`src/rtl/div_seq_pkg.sv`:
```
// div_seq_pkg: shared types and constants for the sequential divider.
//   div_state_e          - divider FSM state encoding
//   DIV_START / DIV_STOP - levels of the start request
//   DIV_RESULT_READY / DIV_RESULT_NOT_READY - levels of the ready flag
package div_seq_pkg;

    typedef enum logic [1:0] {
        DIV_FREE   = 2'b00,
        DIV_BYZERO = 2'b01,
        DIV_ON     = 2'b10,
        DIV_END    = 2'b11
    } div_state_e;

    localparam logic DIV_START            = 1'b1;
    localparam logic DIV_STOP             = 1'b0;
    localparam logic DIV_RESULT_READY     = 1'b1;
    localparam logic DIV_RESULT_NOT_READY = 1'b0;

endpackage

```
`src/rtl/div_seq_step.sv`:
```
// div_seq_step: one combinational radix-2 restoring division step.
//   rem_i      - current partial remainder (always < divisor_i)
//   next_bit_i - next dividend bit shifted into the remainder
//   divisor_i  - divisor magnitude (non-zero)
//   rem_o      - partial remainder after the step
//   qbit_o     - quotient bit produced by the step
module div_seq_step #(
    parameter int WIDTH = 32
) (
    input  logic [WIDTH-1:0] rem_i,
    input  logic             next_bit_i,
    input  logic [WIDTH-1:0] divisor_i,
    output logic [WIDTH-1:0] rem_o,
    output logic             qbit_o
);

    logic [WIDTH:0] shifted;
    logic [WIDTH:0] trial;

    // Because rem_i < divisor_i, the shifted value is below 2*divisor, so a
    // W+1-bit trial difference has its MSB set exactly when it went negative.
    assign shifted = {rem_i, next_bit_i};
    assign trial   = shifted - {1'b0, divisor_i};
    assign qbit_o  = ~trial[WIDTH];
    assign rem_o   = qbit_o ? trial[WIDTH-1:0] : shifted[WIDTH-1:0];

endmodule

```
`src/rtl/div_seq.sv`:
```
// div_seq: iterative radix-2 restoring divider for DIV/DIVU.
//   clk, rst           - clock, synchronous active-high reset
//   signed_div_i       - 1 = signed DIV, 0 = unsigned DIVU (sampled with start)
//   opdata1_i/2_i      - dividend / divisor (sampled with start)
//   start_i            - request, held until ready_o
//   annul_i            - cancel the in-flight division
//   result_o           - {remainder, quotient}
//   ready_o            - result_o valid
//   busy_o             - division in progress (BYZERO or ON)
module div_seq
    import div_seq_pkg::*;
#(
    parameter int WIDTH = 32
) (
    input  logic               clk,
    input  logic               rst,
    input  logic               signed_div_i,
    input  logic [WIDTH-1:0]   opdata1_i,
    input  logic [WIDTH-1:0]   opdata2_i,
    input  logic               start_i,
    input  logic               annul_i,
    output logic [2*WIDTH-1:0] result_o,
    output logic               ready_o,
    output logic               busy_o
);

    localparam int CNT_W = $clog2(WIDTH) + 1;

    function automatic logic [WIDTH-1:0] cond_neg(input logic neg, input logic [WIDTH-1:0] v);
        return neg ? ({WIDTH{1'b0}} - v) : v;
    endfunction

    div_state_e         state_q, state_d;
    logic [CNT_W-1:0]   cnt_q, cnt_d;
    logic [WIDTH-1:0]   rem_q, rem_d;
    logic [WIDTH-1:0]   quo_q, quo_d;       // dividend bits shift out the top, quotient bits in the bottom
    logic [WIDTH-1:0]   divisor_q, divisor_d;
    logic               neg_quo_q, neg_quo_d;
    logic               neg_rem_q, neg_rem_d;
    logic [2*WIDTH-1:0] result_q, result_d;
    logic               ready_q, ready_d;

    logic [WIDTH-1:0]   step_rem;
    logic               step_qbit;
    logic [WIDTH-1:0]   quo_next;

    div_seq_step #(.WIDTH(WIDTH)) u_step (
        .rem_i      (rem_q),
        .next_bit_i (quo_q[WIDTH-1]),
        .divisor_i  (divisor_q),
        .rem_o      (step_rem),
        .qbit_o     (step_qbit)
    );

    assign quo_next = {quo_q[WIDTH-2:0], step_qbit};

    always_comb begin
        state_d   = state_q;
        cnt_d     = cnt_q;
        rem_d     = rem_q;
        quo_d     = quo_q;
        divisor_d = divisor_q;
        neg_quo_d = neg_quo_q;
        neg_rem_d = neg_rem_q;
        result_d  = result_q;
        ready_d   = ready_q;
        case (state_q)
            DIV_FREE: begin
                ready_d = DIV_RESULT_NOT_READY;
                if (start_i == DIV_START && !annul_i) begin
                    // Work on magnitudes; the original signs drive the final correction.
                    neg_quo_d = signed_div_i & (opdata1_i[WIDTH-1] ^ opdata2_i[WIDTH-1]);
                    neg_rem_d = signed_div_i & opdata1_i[WIDTH-1];
                    quo_d     = cond_neg(signed_div_i & opdata1_i[WIDTH-1], opdata1_i);
                    divisor_d = cond_neg(signed_div_i & opdata2_i[WIDTH-1], opdata2_i);
                    rem_d     = '0;
                    cnt_d     = '0;
                    state_d   = (opdata2_i == '0) ? DIV_BYZERO : DIV_ON;
                end
            end
            DIV_BYZERO: begin
                if (annul_i) begin
                    state_d = DIV_FREE;
                end else begin
                    // Division by zero is defined to return all zeros.
                    result_d = '0;
                    ready_d  = DIV_RESULT_READY;
                    state_d  = DIV_END;
                end
            end
            DIV_ON: begin
                if (annul_i) begin
                    state_d = DIV_FREE;
                end else begin
                    rem_d = step_rem;
                    quo_d = quo_next;
                    cnt_d = cnt_q + CNT_W'(1);
                    if (cnt_q == CNT_W'(WIDTH - 1)) begin
                        result_d = {cond_neg(neg_rem_q, step_rem), cond_neg(neg_quo_q, quo_next)};
                        ready_d  = DIV_RESULT_READY;
                        state_d  = DIV_END;
                    end
                end
            end
            DIV_END: begin
                if (annul_i || start_i == DIV_STOP) begin
                    ready_d = DIV_RESULT_NOT_READY;
                    state_d = DIV_FREE;
                end
            end
            default: state_d = DIV_FREE;
        endcase
    end

    always_ff @(posedge clk) begin
        // Datapath registers carry no reset; they are always reloaded on start.
        rem_q     <= rem_d;
        quo_q     <= quo_d;
        divisor_q <= divisor_d;
        neg_quo_q <= neg_quo_d;
        neg_rem_q <= neg_rem_d;
        if (rst) begin
            state_q  <= DIV_FREE;
            cnt_q    <= '0;
            result_q <= '0;
            ready_q  <= DIV_RESULT_NOT_READY;
        end else begin
            state_q  <= state_d;
            cnt_q    <= cnt_d;
            result_q <= result_d;
            ready_q  <= ready_d;
        end
    end

    assign result_o = result_q;
    assign ready_o  = ready_q;
    assign busy_o   = (state_q == DIV_BYZERO) || (state_q == DIV_ON);

endmodule
```
`config.mk`:
```
export PLATFORM = ihp-sg13g2
export DESIGN_NAME = div_seq
export DESIGN_NICKNAME = d
export VERILOG_FILES = /design/src/rtl/div_seq_pkg.sv /design/src/rtl/div_seq_step.sv /design/src/rtl/div_seq.sv
export SDC_FILE = /design/constraint.sdc
export NUM_CORES = 1
export LEC_CHECK = 0
export BUFFER_PORTS_ARGS = -buffer_cell sg13g2_buf_2
export CORE_MARGIN = 30
export CORE_UTILIZATION = 62
export DETAILED_ROUTE_END_ITERATION = 7
export GPL_ROUTABILITY_DRIVEN = 0
export PLACE_DENSITY = 0.84
export SLEW_MARGIN = 20
export SYNTH_ARGS = -nofsm -noshare
export SYNTH_HDL_FRONTEND = slang
export SYNTH_SLANG_ARGS = --single-unit
export TNS_END_PERCENT = 5
```
`constraint.sdc`:
```
create_clock -name clk -period 3 [get_ports clk]
set_input_delay 0.15 -clock clk [delete_from_list [all_inputs] [get_ports clk]]
set_output_delay 0.15 -clock clk [all_outputs]
set_load 0.1 [all_outputs]
```
## After elaboration in Yosys (flattened, before gate mapping)

Index checks and enable logic that the tools add are counted.

| word-level totals | value |
|---|---|
| bits in registers | 171 |
| latch bits | 0 |
| memory bits (writable) | 0 |
| ROM bits | 0 |
| input port bits | 69 |
| output and inout port bits | 66 |
| logic and storage cells | 74 |
| memories kept | 0 |

| operators by class | value |
|---|---|
| add/subtract/negate cells | 6 |
| multiply operators | 0 |
| div/mod/pow operators | 0 |
| order comparisons | 0 |
| equal/unequal tests | 10 |
| shift-type cells | 0 |
| mux-type cells | 30 |
| bitwise gates (word level) | 6 |
| reduce and logical (&&, ||, !) cells | 13 |

Operators with widths:

| cell | number |
|---|---|
| two-way mux 32 bit | 9 |
| two-way mux 64 bit | 3 |
| case mux 32 bit (2 select lines) | 2 |
| case mux 64 bit (2 select lines) | 1 |
| subtractor 1 x 32 -> 32 bit (first input constant) | 4 |
| subtractor 33 x 32 -> 33 bit | 1 |
| zero test 32 bit | 1 |
| two-way mux 2 bit | 6 |
| two-way mux 6 bit | 2 |
| case mux 6 bit (2 select lines) | 1 |
| != test 2 bit (second input constant) | 5 |
| case mux 2 bit (4 select lines) | 1 |
| AND reduction 4 bit | 2 |
| adder 6 x 1 -> 6 bit (second input constant) | 1 |
| == test 6 x 5 -> 1 bit (second input constant) | 1 |
| AND reduction 3 bit | 2 |
| == test 2 bit (second input constant) | 2 |
| two-way mux 1 bit | 4 |
| case mux 1 bit (4 select lines) | 1 |
| nonzero test 2 bit | 2 |
| bitwise AND 1 bit | 3 |
| != test 3 bit (second input constant) | 1 |
| == test 2 x 1 -> 1 bit (second input constant) | 1 |
| zero test 2 bit | 1 |
| 6 further kinds | 8 |

## Depth between registers and ports, before layout

Gate-level depths: netlist (run 1).

| depth | value |
|---|---|
| depth in word-level cells | 7 |
| mapped depth | 24 |

## By module

A second synthesis (run 1) with hierarchy kept.

| second synthesis, totals | value |
|---|---|
| cells, all modules | 2081 |
| area total of the unflattened synthesis | 27492.3 sq um |

Modules (own cells, without submodules):

| module | times used | cells an instance | area an instance (sq um) | sequential area each (sq um) |
|---|---|---|---|---|
| div_seq | 1 | 1232 | 18976.1 | 8377.1 |
| div_seq_step | 1 | 849 | 8516.2 | 0.0 |

## Worst setup path after synthesis (run 1)

No wires, ideal clock.

| timing path | value |
|---|---|
| path kind | register to register |
| start | reg divisor_q[0] |
| end | reg result_q[63] (netlist: result_o[63]) |
| library setup time | 123 ps |
| data arrival time | 2671 ps |
| data required time | 2877 ps |
| setup slack | 206 ps |
| cell stages (with the launch flop) | 24 |
| clock period less this slack | 2794 ps |
| cell sequence | dfrbpq_1 > buf_16 > nor2b_1 > buf_4 > and3_1 > buf_4 > or4_1 > buf_4 > a21oi_2 > o21ai_1 > buf_2 > nand2_2 > mux2_1 > or4_1 > nor4_2 > buf_2 > nand4_1 > buf_4 > nor4_2 > buf_8 > nand4_1 > buf_4 > or4_1 > nand3_1 |

| between the ends | value |
|---|---|
| word-level cells in the longest chain between the ends | 7 |

Ends and longest elaborated chain:

| what | RTL line | RTL |
|---|---|---|
| start, declared | div_seq.sv:37 | `logic [WIDTH-1:0] divisor_q, divisor_d;` |
| start signal, assigned | div_seq.sv:119 | `divisor_q <= divisor_d;` |
| subtractor 33 x 32 -> 33 bit * | div_seq_step.sv:23 | `assign trial = shifted - {1'b0, divisor_i};` |
| two-way mux 32 bit * | div_seq_step.sv:25 | `assign rem_o = qbit_o ? trial[WIDTH-1:0] : shifted[WIDTH-1:0];` |
| subtractor 1 x 32 -> 32 bit | div_seq.sv:30 | `return neg ? ({WIDTH{1'b0}} - v) : v;` |
| two-way mux 32 bit * | div_seq.sv:30 |  |
| two-way mux 64 bit * | div_seq.sv:98 | `if (cnt_q == CNT_W'(WIDTH - 1)) begin` |
| two-way mux 64 bit * | div_seq.sv:92 | `if (annul_i) begin` |
| case mux 64 bit (2 select lines) * | div_seq.sv:67 | `case (state_q)` |
| end signal, assigned | div_seq.sv:130 | `result_q <= result_d;` |
| end, declared | div_seq.sv:40 | `logic [2*WIDTH-1:0] result_q, result_d;` |

Every way passes the cells marked *; elsewhere a longest branch is shown, timed or not. The select of a mux whose other input is x is not followed.
A chain may end at the register's enable or synchronous reset.

## Worst setup path after layout (run 1)

| timing path | value |
|---|---|
| start | reg divisor_q[0] |
| end | reg result_q[60] (netlist: result_o[60]) |

The elaborated chain is that of the path after synthesis.

==> load_flow_metrics.sql, run 1 <==
INSERT INTO impl_metrics (metric_group, metric, value, unit) VALUES
('status', 'outcome', 'finished, violations left', ''),
('status', 'violated_checks', 'fanout limit', ''),
('sta', 'fanout_violations', '1', ''),
('flow_run', 'maxCapViolCount', '0', ''),
('pwr', 'cell_internal_pwr', '5.440', 'mW'),
('setup_path', 'cp_data_required_time', '3.25', 'ns'),
('floorplanning', 'design.die.area', '0.06718', 'mm2'),
('yosys', 'yosysMostFrequentCell', 'sg13g2_nand2_1', ''),
('setup_path', 'cp.arrival', '3.22', 'ns'),
('sta', 'timing.slew.headroom', '0.7602', ''),
('pwr', 'power.ir.vdd_worst', '0.004774', 'V'),
('yosys', 'syn_inst', '1834', ''),
('sta', 'finalCriticalPeriod', '2.961', 'ns'),
('routing', 'drt_iter0_drc', '1084', ''),
('yosys', 'postSynth.topFlopCell', 'sg13g2_dfrbpq_1', ''),
('routing', 'dr_total_vias', '13618', ''),
('pwr', 'static_leakage_power', '836.2', 'nW'),
('yosys', 'synth_area_per_cell', '13.41', 'um2'),
('cts', 'clkLatencyLatePin', '0.38', 'ns'),
('cts', 'cts.clk_slew.worst_paths', '0.03', 'ns'),
('floorplanning', 'io_pins', '135', ''),
('setup_path', 'reg2reg_from', 'divisor_q[0]', ''),
('placement', 'dpl_worst_slack', '0.007586', 'ns'),
('yosys', 'top_cells_by_area_synth', 'sg13g2_dfrbpq_1 34%, sg13g2_o21ai_1 7.9%, sg13g2_xnor2_1 6.7%', ''),
('routing', 'drt-vias-per-instance', '6.159', ''),
('global_route', 'grt_start_max_net_pins', '17', ''),
('finish', 'area_delta_synth_final', '15.35', '%'),
('sta', 'transition_time_of_the_tightest_slew_check_pin', '0.6012', 'ns'),
('yosys', 'yosysWarnings', '1', ''),
('cts', 'clk_root_buffer_cell', 'sg13g2_buf_8', ''),
('setup_path', 'worstSetupEndpointType', 'flip-flop', ''),
('finish', 'area_of_the_multi_input_gates', '0.01337', 'mm2'),
('setup_path', 'class_of_the_most_critical_setup_path', 'reg -> reg', ''),
('finish', 'final_layout_size_suffix_gt1_frac', '0.1081', ''),
('pwr', 'share_seq_of_total_power', '0.488', ''),
('routing', 'post-route-drc-count', '0', ''),
('floorplanning', 'core-area', '0.03906', 'mm2'),
('sta', 'fin_crit_sh', '0.9869', ''),
('yosys', 'synth_seq_area_share', '0.3406', ''),
('routing', 'first_pass_iters', '5', ''),
('routing', 'routedWlPerCell', '25.09', 'um'),
('floorplanning', 'rows', '52', ''),
('finish', 'n_antenna_cell', '0', ''),
('global_route', 'via_count_of_the_first_global_routing_pass', '13040', ''),
('routing', 'wl_metal3', '23050', 'um'),
('routing', 'route.antenna.remaining_nets', '0', ''),
('sta', 'fin_ws', '0.03920', 'ns'),
('global_route', 'globalRouteOverflowTotal', '0', ''),
('floorplanning', 'starting_density', '0.6298', ''),
('floorplanning', 'die_h', '259.2', 'um'),
('floorplanning', 'well_tap_count', '0', ''),
('placement', 'placedInstanceArea', '0.02638', 'mm2'),
('cts', 'cts.sinks', '171', ''),
('cts', 'cts-htree-levels', '5', ''),
('sta', 'slew_viol_final', '0', ''),
('cts', 'cts_buffers', '49', ''),
('yosys', 'post-synth-top-area-fraction', '0.3406', ''),
('setup_path', 'worstPathMaxFanout', '7', ''),
('min_path', 'worstHoldPathType', 'in -> reg', ''),
('pwr', 'power.density_cell_area', '252.1', 'mW/mm2'),
('pwr', 'power_frac_clock', '0.334', ''),
('setup_path', 'cp-start-kind', 'flip-flop', ''),
('setup_path', 'setup.worst_path.start', 'divisor_q[0]', ''),
('pwr', 'sw_frac_of_total', '0.2395', ''),
('yosys', 'synth_largest_area_cell', 'sg13g2_dfrbpq_1', ''),
('finish', 'final-seq-area', '0.008381', 'mm2'),
('global_route', 'grt_usage', '0.1076', ''),
('cts', 'cts_max_path_buffers', '3', ''),
('pwr', 'power.net_switching', '1.714', 'mW'),
('pwr', 'pwr-share-comb', '0.179', ''),
('yosys', 'yosys_register_bits', '171', '');
path summary, 6_finish.rpt:
| check | cells past startpoint | endpoint | slack (ns) |
|---|---|---|---|
| max | 17 | result_o[60] | 0.04 |
| min | 3 | divisor_q[13] | 0.02 |
| max reg2reg | 17 | result_o[60] | 0.04 |
| min reg2reg | 2 | result_o[49] | 0.29 |
registers in the layout, indices dropped and copies added, names as in the netlist:
register   flops
result_o      64
divisor_q     32
quo_q         32
rem_q         32
cnt_q          6
state_q        2
neg_quo_q      1
neg_rem_q      1
ready_o        1
stage by stage:
step                      power (mW)  instances  utilization
after floorplan                4.469       2004            -
after detailed placement       4.702       2117       0.6754
after global routing           7.404       2211       0.7264
after CTS                      7.107       2194       0.7217
after global placement         4.658       2117       0.6754
final                          7.155       2211       0.7264
logic make-up after synthesis:
kind of cell / share of synthesized area
xor gates and xnor gates: 0.09914
and+or+nand+nor: 0.2556
buffers and inverters: 0.1176
muxes: 0.01623
other: 0.0002951
AOI/OAI and AO/OA: 0.1706
DFF: 0.3406
layer usage:
layer,part of all wire,global-route usage
Metal3,0.42,0.1598
Metal2,0.50,0.2777
Metal5,0.0017,0
Metal4,0.078,0.005993
layout by cell type (no fill, tap or decap), types with 66 or more instances in the layout:
cell / count
sg13g2_a22oi_1: 66
sg13g2_tiehi: 171
sg13g2_buf_1: 224
sg13g2_nor2_1: 140
sg13g2_nand2_1: 215
sg13g2_inv_1: 110
sg13g2_o21ai_1: 213
sg13g2_dfrbpq_1: 169
sg13g2_xnor2_1: 113
sg13g2_buf_2: 152
sg13g2_a21oi_1: 76
layout make-up:
| cell class | instances | area share |
|---|---|---|
| multi-input combinational | 1317 | 0.4713 |
| clock inverter | 11 | 0.002110 |
| timing repair buffer | 391 | 0.1150 |
| clock buffer | 49 | 0.05301 |
| sequential | 171 | 0.2954 |
| inverter | 101 | 0.01950 |
| tie | 171 | 0.04374 |
power by group through the flow:
stage               sequential (mW)  clock (mW)  combinational [mW]
finish                         3.49        2.39                1.28
global route                   3.51        2.50                1.39
CTS                            3.49        2.40                1.23
detailed placement             3.51           0                1.19
global placement               3.50           0                1.16
floorplan                      3.38           0                1.09
critical path: stages (launching register included):
cell and delay, ns:
sg13g2_dfrbpq_1 0.24, sg13g2_nor2b_2 0.20, sg13g2_a221oi_1 0.12, sg13g2_a21o_2 0.21, sg13g2_o21ai_1 0.22, sg13g2_a21o_1 0.18, sg13g2_buf_1 0.08, sg13g2_nand2_1 0.09
sg13g2_a221oi_1 0.23, sg13g2_buf_2 0.17, sg13g2_nor4_2 0.05, sg13g2_or3_1 0.14, sg13g2_a21oi_1 0.10, sg13g2_xnor2_1 0.24, sg13g2_buf_1 0.15, sg13g2_nand3_1 0.10
sg13g2_and3_1 0.11, sg13g2_or4_1 0.19
what timing repair did:
| item | 4_1_cts | 5_1_grt |
|---|---|---|
| endpoints found under the setup margin | 8 | 31 |
| hold buffers | 13 | 0 |
| pin swaps | 2 | 16 |
| resized for setup | 0 | 14 |
| setup buffers | 4 | 17 |
| hold endpoints to repair | 16 | 0 |
Note: power is estimated with default switching activity, not from simulation.
==> run 2, diff against run 1 <==
==> constraint.sdc (replaced) <==
create_clock -name clk -period 3 [get_ports clk]
set_input_delay 0.6 -clock clk [delete_from_list [all_inputs] [get_ports clk]]
set_output_delay 0.6 -clock clk [all_outputs]
set_load 0.1 [all_outputs]
==> load_flow_metrics.sql, run 2 (same netlist as run 1, synthesis figures left out) <==
INSERT INTO impl_metrics (metric_group, metric, value, unit) VALUES
('floorplanning', 'die_h', '259.2', 'um'),
('routing', 'drt-vias-per-instance', '6.065', ''),
('sta', 'maxClockFrequency', '0.3329', 'GHz'),
('pwr', 'power.ir.vdd_worst', '0.007115', 'V'),
('finish', 'final_design_area_no_fill', '0.02850', 'mm2'),
('finish', 'final-seq-area', '0.008397', 'mm2'),
('setup_path', 'cp.arrival', '3.25', 'ns'),
('routing', 'routedWlPerCell', '24.79', 'um'),
('sta', 'timing.slew.headroom', '0.7497', ''),
('sta', 'fanout_violations', '1', ''),
('sta', 'hold_viol_final', '0', ''),
('cts', 'cts_buffers', '49', ''),
('routing', 'route.antenna.remaining_nets', '0', ''),
('placement', 'hpwlAfterDp', '43770', 'um'),
('cts', 'cts-htree-levels', '5', ''),
('floorplanning', 'design.die.area', '0.06718', 'mm2'),
('setup_path', 'worstSetupEndpointType', 'flip-flop', ''),
('routing', 'first_pass_iters', '5', ''),
('sta', 'setup_repair_after_global_routing_missed_its_margin', 'true', ''),
('finish', 'n_antenna_cell', '0', ''),
('sta', 'skew', '0.008118', 'ns'),
('cts', 'tritoncts', 'built', ''),
('setup_path', 'class_of_the_most_critical_setup_path', 'reg -> reg', ''),
('cts', 'cts.clk_slew.worst_paths', '0.03', 'ns'),
('sta', 'setup_violations', '1', ''),
('sta', 'transition_time_of_the_tightest_slew_check_pin', '0.6277', 'ns'),
('sta', 'fin_ws', '-0.003759', 'ns'),
('sta', 'fin_crit_sh', '1.001', ''),
('global_route', 'grt_usage', '0.1070', ''),
('finish', 'finalNetCount', '2295', ''),
('flow_run', 'maxCapViolCount', '0', ''),
('setup_path', 'cp-start-kind', 'flip-flop', ''),
('pwr', 'power.density_cell_area', '251.0', 'mW/mm2'),
('floorplanning', 'starting_density', '0.6298', ''),
('finish', 'area_of_the_multi_input_gates', '0.01341', 'mm2'),
('finish', 'largest_register_ffs', '64', ''),
('floorplanning', 'well_tap_count', '0', ''),
('placement', 'place.port_buffers', '134', ''),
('setup_path', 'worstPathMaxFanout', '4', ''),
('cts', 'cts.sinks', '171', ''),
('status', 'violated_checks', 'fanout limit, setup timing', ''),
('global_route', 'antenna_found_initial', '0', ''),
('placement', 'placedInstanceArea', '0.02658', 'mm2'),
('finish', 'area_delta_synth_final', '15.84', '%'),
('finish', 'layout.cells.most_common_list', '254 x sg13g2_buf_1, 214 x sg13g2_nand2_1, 213 x sg13g2_o21ai_1', ''),
('setup_path', 'r2r_setup_slack', '-0.004', 'ns'),
('floorplanning', 'io_pins', '135', ''),
('min_path', 'worstHoldPathType', 'reg -> reg', ''),
('routing', 'post-route-drc-count', '0', ''),
('routing', 'dr_total_vias', '13556', ''),
('status', 'outcome', 'finished, violations left', ''),
('global_route', 'via_count_of_the_first_global_routing_pass', '12830', ''),
('cts', 'cts_max_path_buffers', '3', ''),
('finish', 'final_util', '0.7296', ''),
('pwr', 'p_total', '7.154', 'mW'),
('global_route', 'grt_pass1_wl', '84590', 'um'),
('cts', 'clk_root_buffer_cell', 'sg13g2_buf_8', ''),
('finish', 'layout_commonest_cell', 'sg13g2_buf_1', ''),
('sta', 'finalCriticalPeriod', '3.004', 'ns'),
('sta', 'slew_viol_final', '0', ''),
('floorplanning', 'rows', '52', ''),
('floorplanning', 'die_width', '259.2', 'um'),
('setup_path', 'cp_data_required_time', '3.25', 'ns'),
('finish', 'final_layout_size_suffix_gt1_frac', '0.1163', ''),
('global_route', 'globalRouteOverflowTotal', '0', ''),
('finish', 'nFillCells', '1862', ''),
('routing', 'detail_route.wirelength', '55400', 'um'),
('global_route', 'grt_start_max_net_pins', '17', ''),
('cts', 'clkLatencyLatePin', '0.37', 'ns'),
('routing', 'drt_iter0_drc', '1158', ''),
('pwr', 'static_leakage_power', '827.0', 'nW'),
('floorplanning', 'core-area', '0.03906', 'mm2');
run 2: cell count changes in the layout (fill, tap and decap cells not counted), sizes merged:
cell         before  now
buf             427  464
dlygate4sd3      13    0
run 2: cell type report:
class	count	area share
Multi-Input combinational cell	1317	0.4705
Sequential cell	171	0.2947
Timing Repair Buffer	415	0.1170
Clock buffer	49	0.05278
Tie cell	171	0.04355
Inverter	101	0.01942
Clock inverter	11	0.002101
run 2: worst paths after layout:
| kind | depth (start not counted) | to | startpoint |
|---|---|---|---|
| worst max register to register | 19 | result_o[60] | quo_q[31] |
| worst min-delay path | 2 | result_o[49] | result_o[49] |
| worst min register to register | 2 | result_o[49] | result_o[49] |
| worst max-delay path | 19 | result_o[60] | quo_q[31] |
run 2: through the flow:
stage / setup TNS, ns / hold slack, ns / instances / setup WS [ns]
after global placement: -0.2839 / 0.2753 / 2145 / -0.1330
after detailed placement: -1.082 / 0.2798 / 2145 / -0.1991
after floorplan: 0 / 0.2803 / 2004 / 0.2059
after CTS: -0.09302 / 0.2875 / 2209 / -0.04298
final: -0.003759 / 0.2857 / 2235 / -0.003759
after global routing: -1.635 / 0.3007 / 2235 / -0.2049
run 2: routing by layer:
metal,routed length [um],up-vias,global-route usage
Metal5,0,-,0
Metal3,22470,678,0.1561
Metal2,28410,6036,0.2799
Metal4,4520,0,0.005863
Metal1,-,6842,-
run 2: critical path, cell delays in order (launching register included):
cell and delay, ns:
sg13g2_dfrbpq_2 0.20, sg13g2_nand2b_1 0.08, sg13g2_a221oi_1 0.10, sg13g2_buf_2 0.12
sg13g2_nor4_2 0.20, sg13g2_buf_2 0.14, sg13g2_nor2_2 0.04, sg13g2_xnor2_1 0.17
sg13g2_a21o_1 0.14, sg13g2_a21o_1 0.14, sg13g2_or4_1 0.24, sg13g2_nor4_2 0.19
sg13g2_buf_2 0.14, sg13g2_nand4_1 0.09, sg13g2_buf_2 0.12, sg13g2_nor4_2 0.19
sg13g2_buf_1 0.13, sg13g2_nand3_1 0.10, sg13g2_and3_1 0.12, sg13g2_or4_1 0.21
run 2: report_power, final:
part           switching, mW  internal, mW
Combinational          0.754         0.524
Sequential             0.162          3.33
Clock                  0.789          1.59
run 2: repair_timing:
item | 4_1_cts | 5_1_grt
gates resized for setup | 3 | 27
hold buffers | 0 | 0
endpoints found under the setup margin | 11 | 19
setup buffers | 4 | 26
pin swaps | 4 | 28
==> run 3, diff against run 2 <==
==> constraint.sdc (replaced) <==
create_clock -name clk -period 3 [get_ports clk]
set_input_delay 0.3 -clock clk [delete_from_list [all_inputs] [get_ports clk]]
set_output_delay 0.3 -clock clk [all_outputs]
set_load 0.1 [all_outputs]
==> load_flow_metrics.sql, run 3 (same netlist as run 1, synthesis figures left out) <==
INSERT INTO impl_metrics (metric_group, metric, value, unit) VALUES
('status', 'outcome', 'finished, violations left', ''),
('status', 'violated_checks', 'fanout limit', ''),
('routing', 'first_pass_iters', '5', ''),
('placement', 'hpwlAfterDp', '43520', 'um'),
('finish', 'final-seq-area', '0.008408', 'mm2'),
('placement', 'place.port_buffers', '134', ''),
('setup_path', 'cp.arrival', '3.19', 'ns'),
('setup_path', 'class_of_the_most_critical_setup_path', 'reg -> reg', ''),
('sta', 'skew', '0.01289', 'ns'),
('cts', 'cts_buffers', '49', ''),
('sta', 'transition_time_of_the_tightest_slew_check_pin', '0.7047', 'ns'),
('sta', 'timing.slew.headroom', '0.7190', ''),
('global_route', 'antenna_found_initial', '0', ''),
('sta', 'hold_viol_final', '0', ''),
('routing', 'metal4_length', '3870', 'um'),
('min_path', 'worstHoldPathType', 'in -> reg', ''),
('global_route', 'grt_usage', '0.1066', ''),
('routing', 'dr_total_vias', '13506', ''),
('sta', 'setup_repair_after_global_routing_missed_its_margin', 'true', ''),
('floorplanning', 'die_width', '259.2', 'um'),
('sta', 'maxClockFrequency', '0.3412', 'GHz'),
('cts', 'tritoncts', 'built', ''),
('global_route', 'grt_start_max_net_pins', '17', ''),
('cts', 'cts.clk_slew.worst_paths', '0.04', 'ns'),
('cts', 'clk_root_buffer_cell', 'sg13g2_buf_8', ''),
('sta', 'fin_ws', '0.06879', 'ns'),
('global_route', 'globalRouteOverflowTotal', '0', ''),
('placement', 'placedInstanceArea', '0.02627', 'mm2'),
('finish', 'finalNetCount', '2273', ''),
('sta', 'slew_viol_final', '0', ''),
('routing', 'routedWlPerCell', '25.08', 'um'),
('setup_path', 'cp_data_required_time', '3.25', 'ns'),
('routing', 'route.layer.metal2.wl', '28480', 'um'),
('floorplanning', 'well_tap_count', '0', ''),
('floorplanning', 'rows', '52', ''),
('sta', 'fanout_violations', '1', ''),
('setup_path', 'worstSetupEndpointType', 'flip-flop', ''),
('floorplanning', 'starting_density', '0.6298', ''),
('global_route', 'via_count_of_the_first_global_routing_pass', '12929', ''),
('sta', 'setup_violations', '0', ''),
('routing', 'route.antenna.remaining_nets', '0', ''),
('finish', 'nFillCells', '1843', ''),
('setup_path', 'cp-start-kind', 'flip-flop', ''),
('min_path', 'hold-path-cell-count', '2', ''),
('finish', 'layout.cells.most_common_list', '234 x sg13g2_buf_1, 213 x sg13g2_nand2_1, 213 x sg13g2_o21ai_1', ''),
('routing', 'drt_iter0_drc', '924', ''),
('cts', 'cts_max_path_buffers', '3', ''),
('floorplanning', 'design.die.area', '0.06718', 'mm2'),
('global_route', 'grt_pass1_wl', '84210', 'um'),
('finish', 'n_antenna_cell', '0', ''),
('finish', 'largest_register_ffs', '64', ''),
('cts', 'cts.sinks', '171', ''),
('floorplanning', 'io_pins', '135', ''),
('sta', 'fin_tns_setup', '0', 'ns'),
('placement', 'dpl_worst_slack', '-0.05374', 'ns'),
('flow_run', 'maxCapViolCount', '0', ''),
('routing', 'drt-vias-per-instance', '6.103', ''),
('finish', 'area_delta_synth_final', '15.33', '%'),
('routing', 'post-route-drc-count', '0', ''),
('pwr', 'power.ir.vdd_worst', '0.005857', 'V'),
('pwr', 'static_leakage_power', '839.1', 'nW'),
('finish', 'area_of_the_multi_input_gates', '0.01342', 'mm2'),
('finish', 'final_layout_size_suffix_gt1_frac', '0.1216', ''),
('finish', 'layout_commonest_cell', 'sg13g2_buf_1', ''),
('sta', 'finalCriticalPeriod', '2.931', 'ns'),
('floorplanning', 'core-area', '0.03906', 'mm2'),
('routing', 'detail_route.wirelength', '55500', 'um'),
('sta', 'fin_crit_sh', '0.9771', ''),
('floorplanning', 'die_h', '259.2', 'um'),
('setup_path', 'number_of_cells_on_the_worst_reg_to_reg_path', '19', ''),
('cts', 'clkLatencyLatePin', '0.38', 'ns'),
('cts', 'cts-htree-levels', '5', ''),
('pwr', 'power.density_cell_area', '252.2', 'mW/mm2'),
('routing', 'wl_metal3', '23130', 'um'),
('setup_path', 'worstPathMaxFanout', '5', ''),
('finish', 'final_design_area_no_fill', '0.02837', 'mm2');
## run 3: cell count changes in the layout (fill, tap and decap cells not counted), moves of 5 or more
cell / change
sg13g2_dfrbpq_2: +6
sg13g2_dfrbpq_1: -6
sg13g2_buf_1: -20
sg13g2_buf_2: -5
## run 3: critical path: stages, from the launching register on
cell             delay, ns
sg13g2_dfrbpq_2       0.20
sg13g2_xor2_1         0.12
sg13g2_nor4_2         0.28
sg13g2_buf_1          0.13
sg13g2_and2_1         0.08
sg13g2_o21ai_1        0.05
sg13g2_buf_2          0.11
sg13g2_a21o_1         0.14
sg13g2_a221oi_1       0.24
sg13g2_a221oi_1       0.19
sg13g2_buf_2          0.13
sg13g2_or2_1          0.10
sg13g2_a221oi_1       0.18
sg13g2_nand2_1        0.11
sg13g2_nor4_2         0.12
sg13g2_buf_2          0.14
sg13g2_nand4_1        0.13
sg13g2_buf_2          0.12
sg13g2_or4_1          0.16
sg13g2_nand3_1        0.05
## run 3: area by class of cell
class | instances | share of cell area
clock inverters | 11 | 0.002111
flip-flops and latches | 171 | 0.2964
multi-input cells | 1317 | 0.4729
inverters | 101 | 0.01957
repair buffers | 393 | 0.1123
clock buffers | 49 | 0.05302
tie cells | 171 | 0.04375
## run 3: path summary, 6_finish.rpt
kind                      from           end  slack, ns
setup / recovery      rem_q[5]  result_o[63]       0.07
hold / removal             rst      cnt_q[2]       0.07
setup reg to reg      rem_q[5]  result_o[63]       0.07
hold reg to reg   result_o[49]  result_o[49]       0.28
## run 3: stage by stage
| stage | power, mW | instances | hold slack (ns) | utilization |
|---|---|---|---|---|
| after floorplan | 4.469 | 2004 | 0.2803 | - |
| after global placement | 4.645 | 2103 | 0.2742 | 0.6726 |
| after detailed placement | 4.688 | 2103 | 0.2767 | 0.6726 |
| after CTS | 7.083 | 2166 | 0.03111 | 0.7134 |
| after global routing | 7.415 | 2213 | 0.03404 | 0.7263 |
| final | 7.154 | 2213 | 0.07402 | 0.7263 |
## run 3: power breakdown
group	internal [mW]	switching, mW
logic	0.517	0.746
clock network	1.59	0.797
registers	3.33	0.167
## run 3: what timing repair did
item,CTS,global route
setup endpoints to repair,12,22
resized for setup,1,41
setup buffers,3,47
pin swaps,2,42
hold buffers,0,0
## run 3: metal layers
| layer | share of wire | GRT usage |
|---|---|---|
| Metal4 | 0.070 | 0.005407 |
| Metal5 | 0.00045 | 0 |
| Metal2 | 0.51 | 0.2723 |
| Metal3 | 0.42 | 0.1610 |
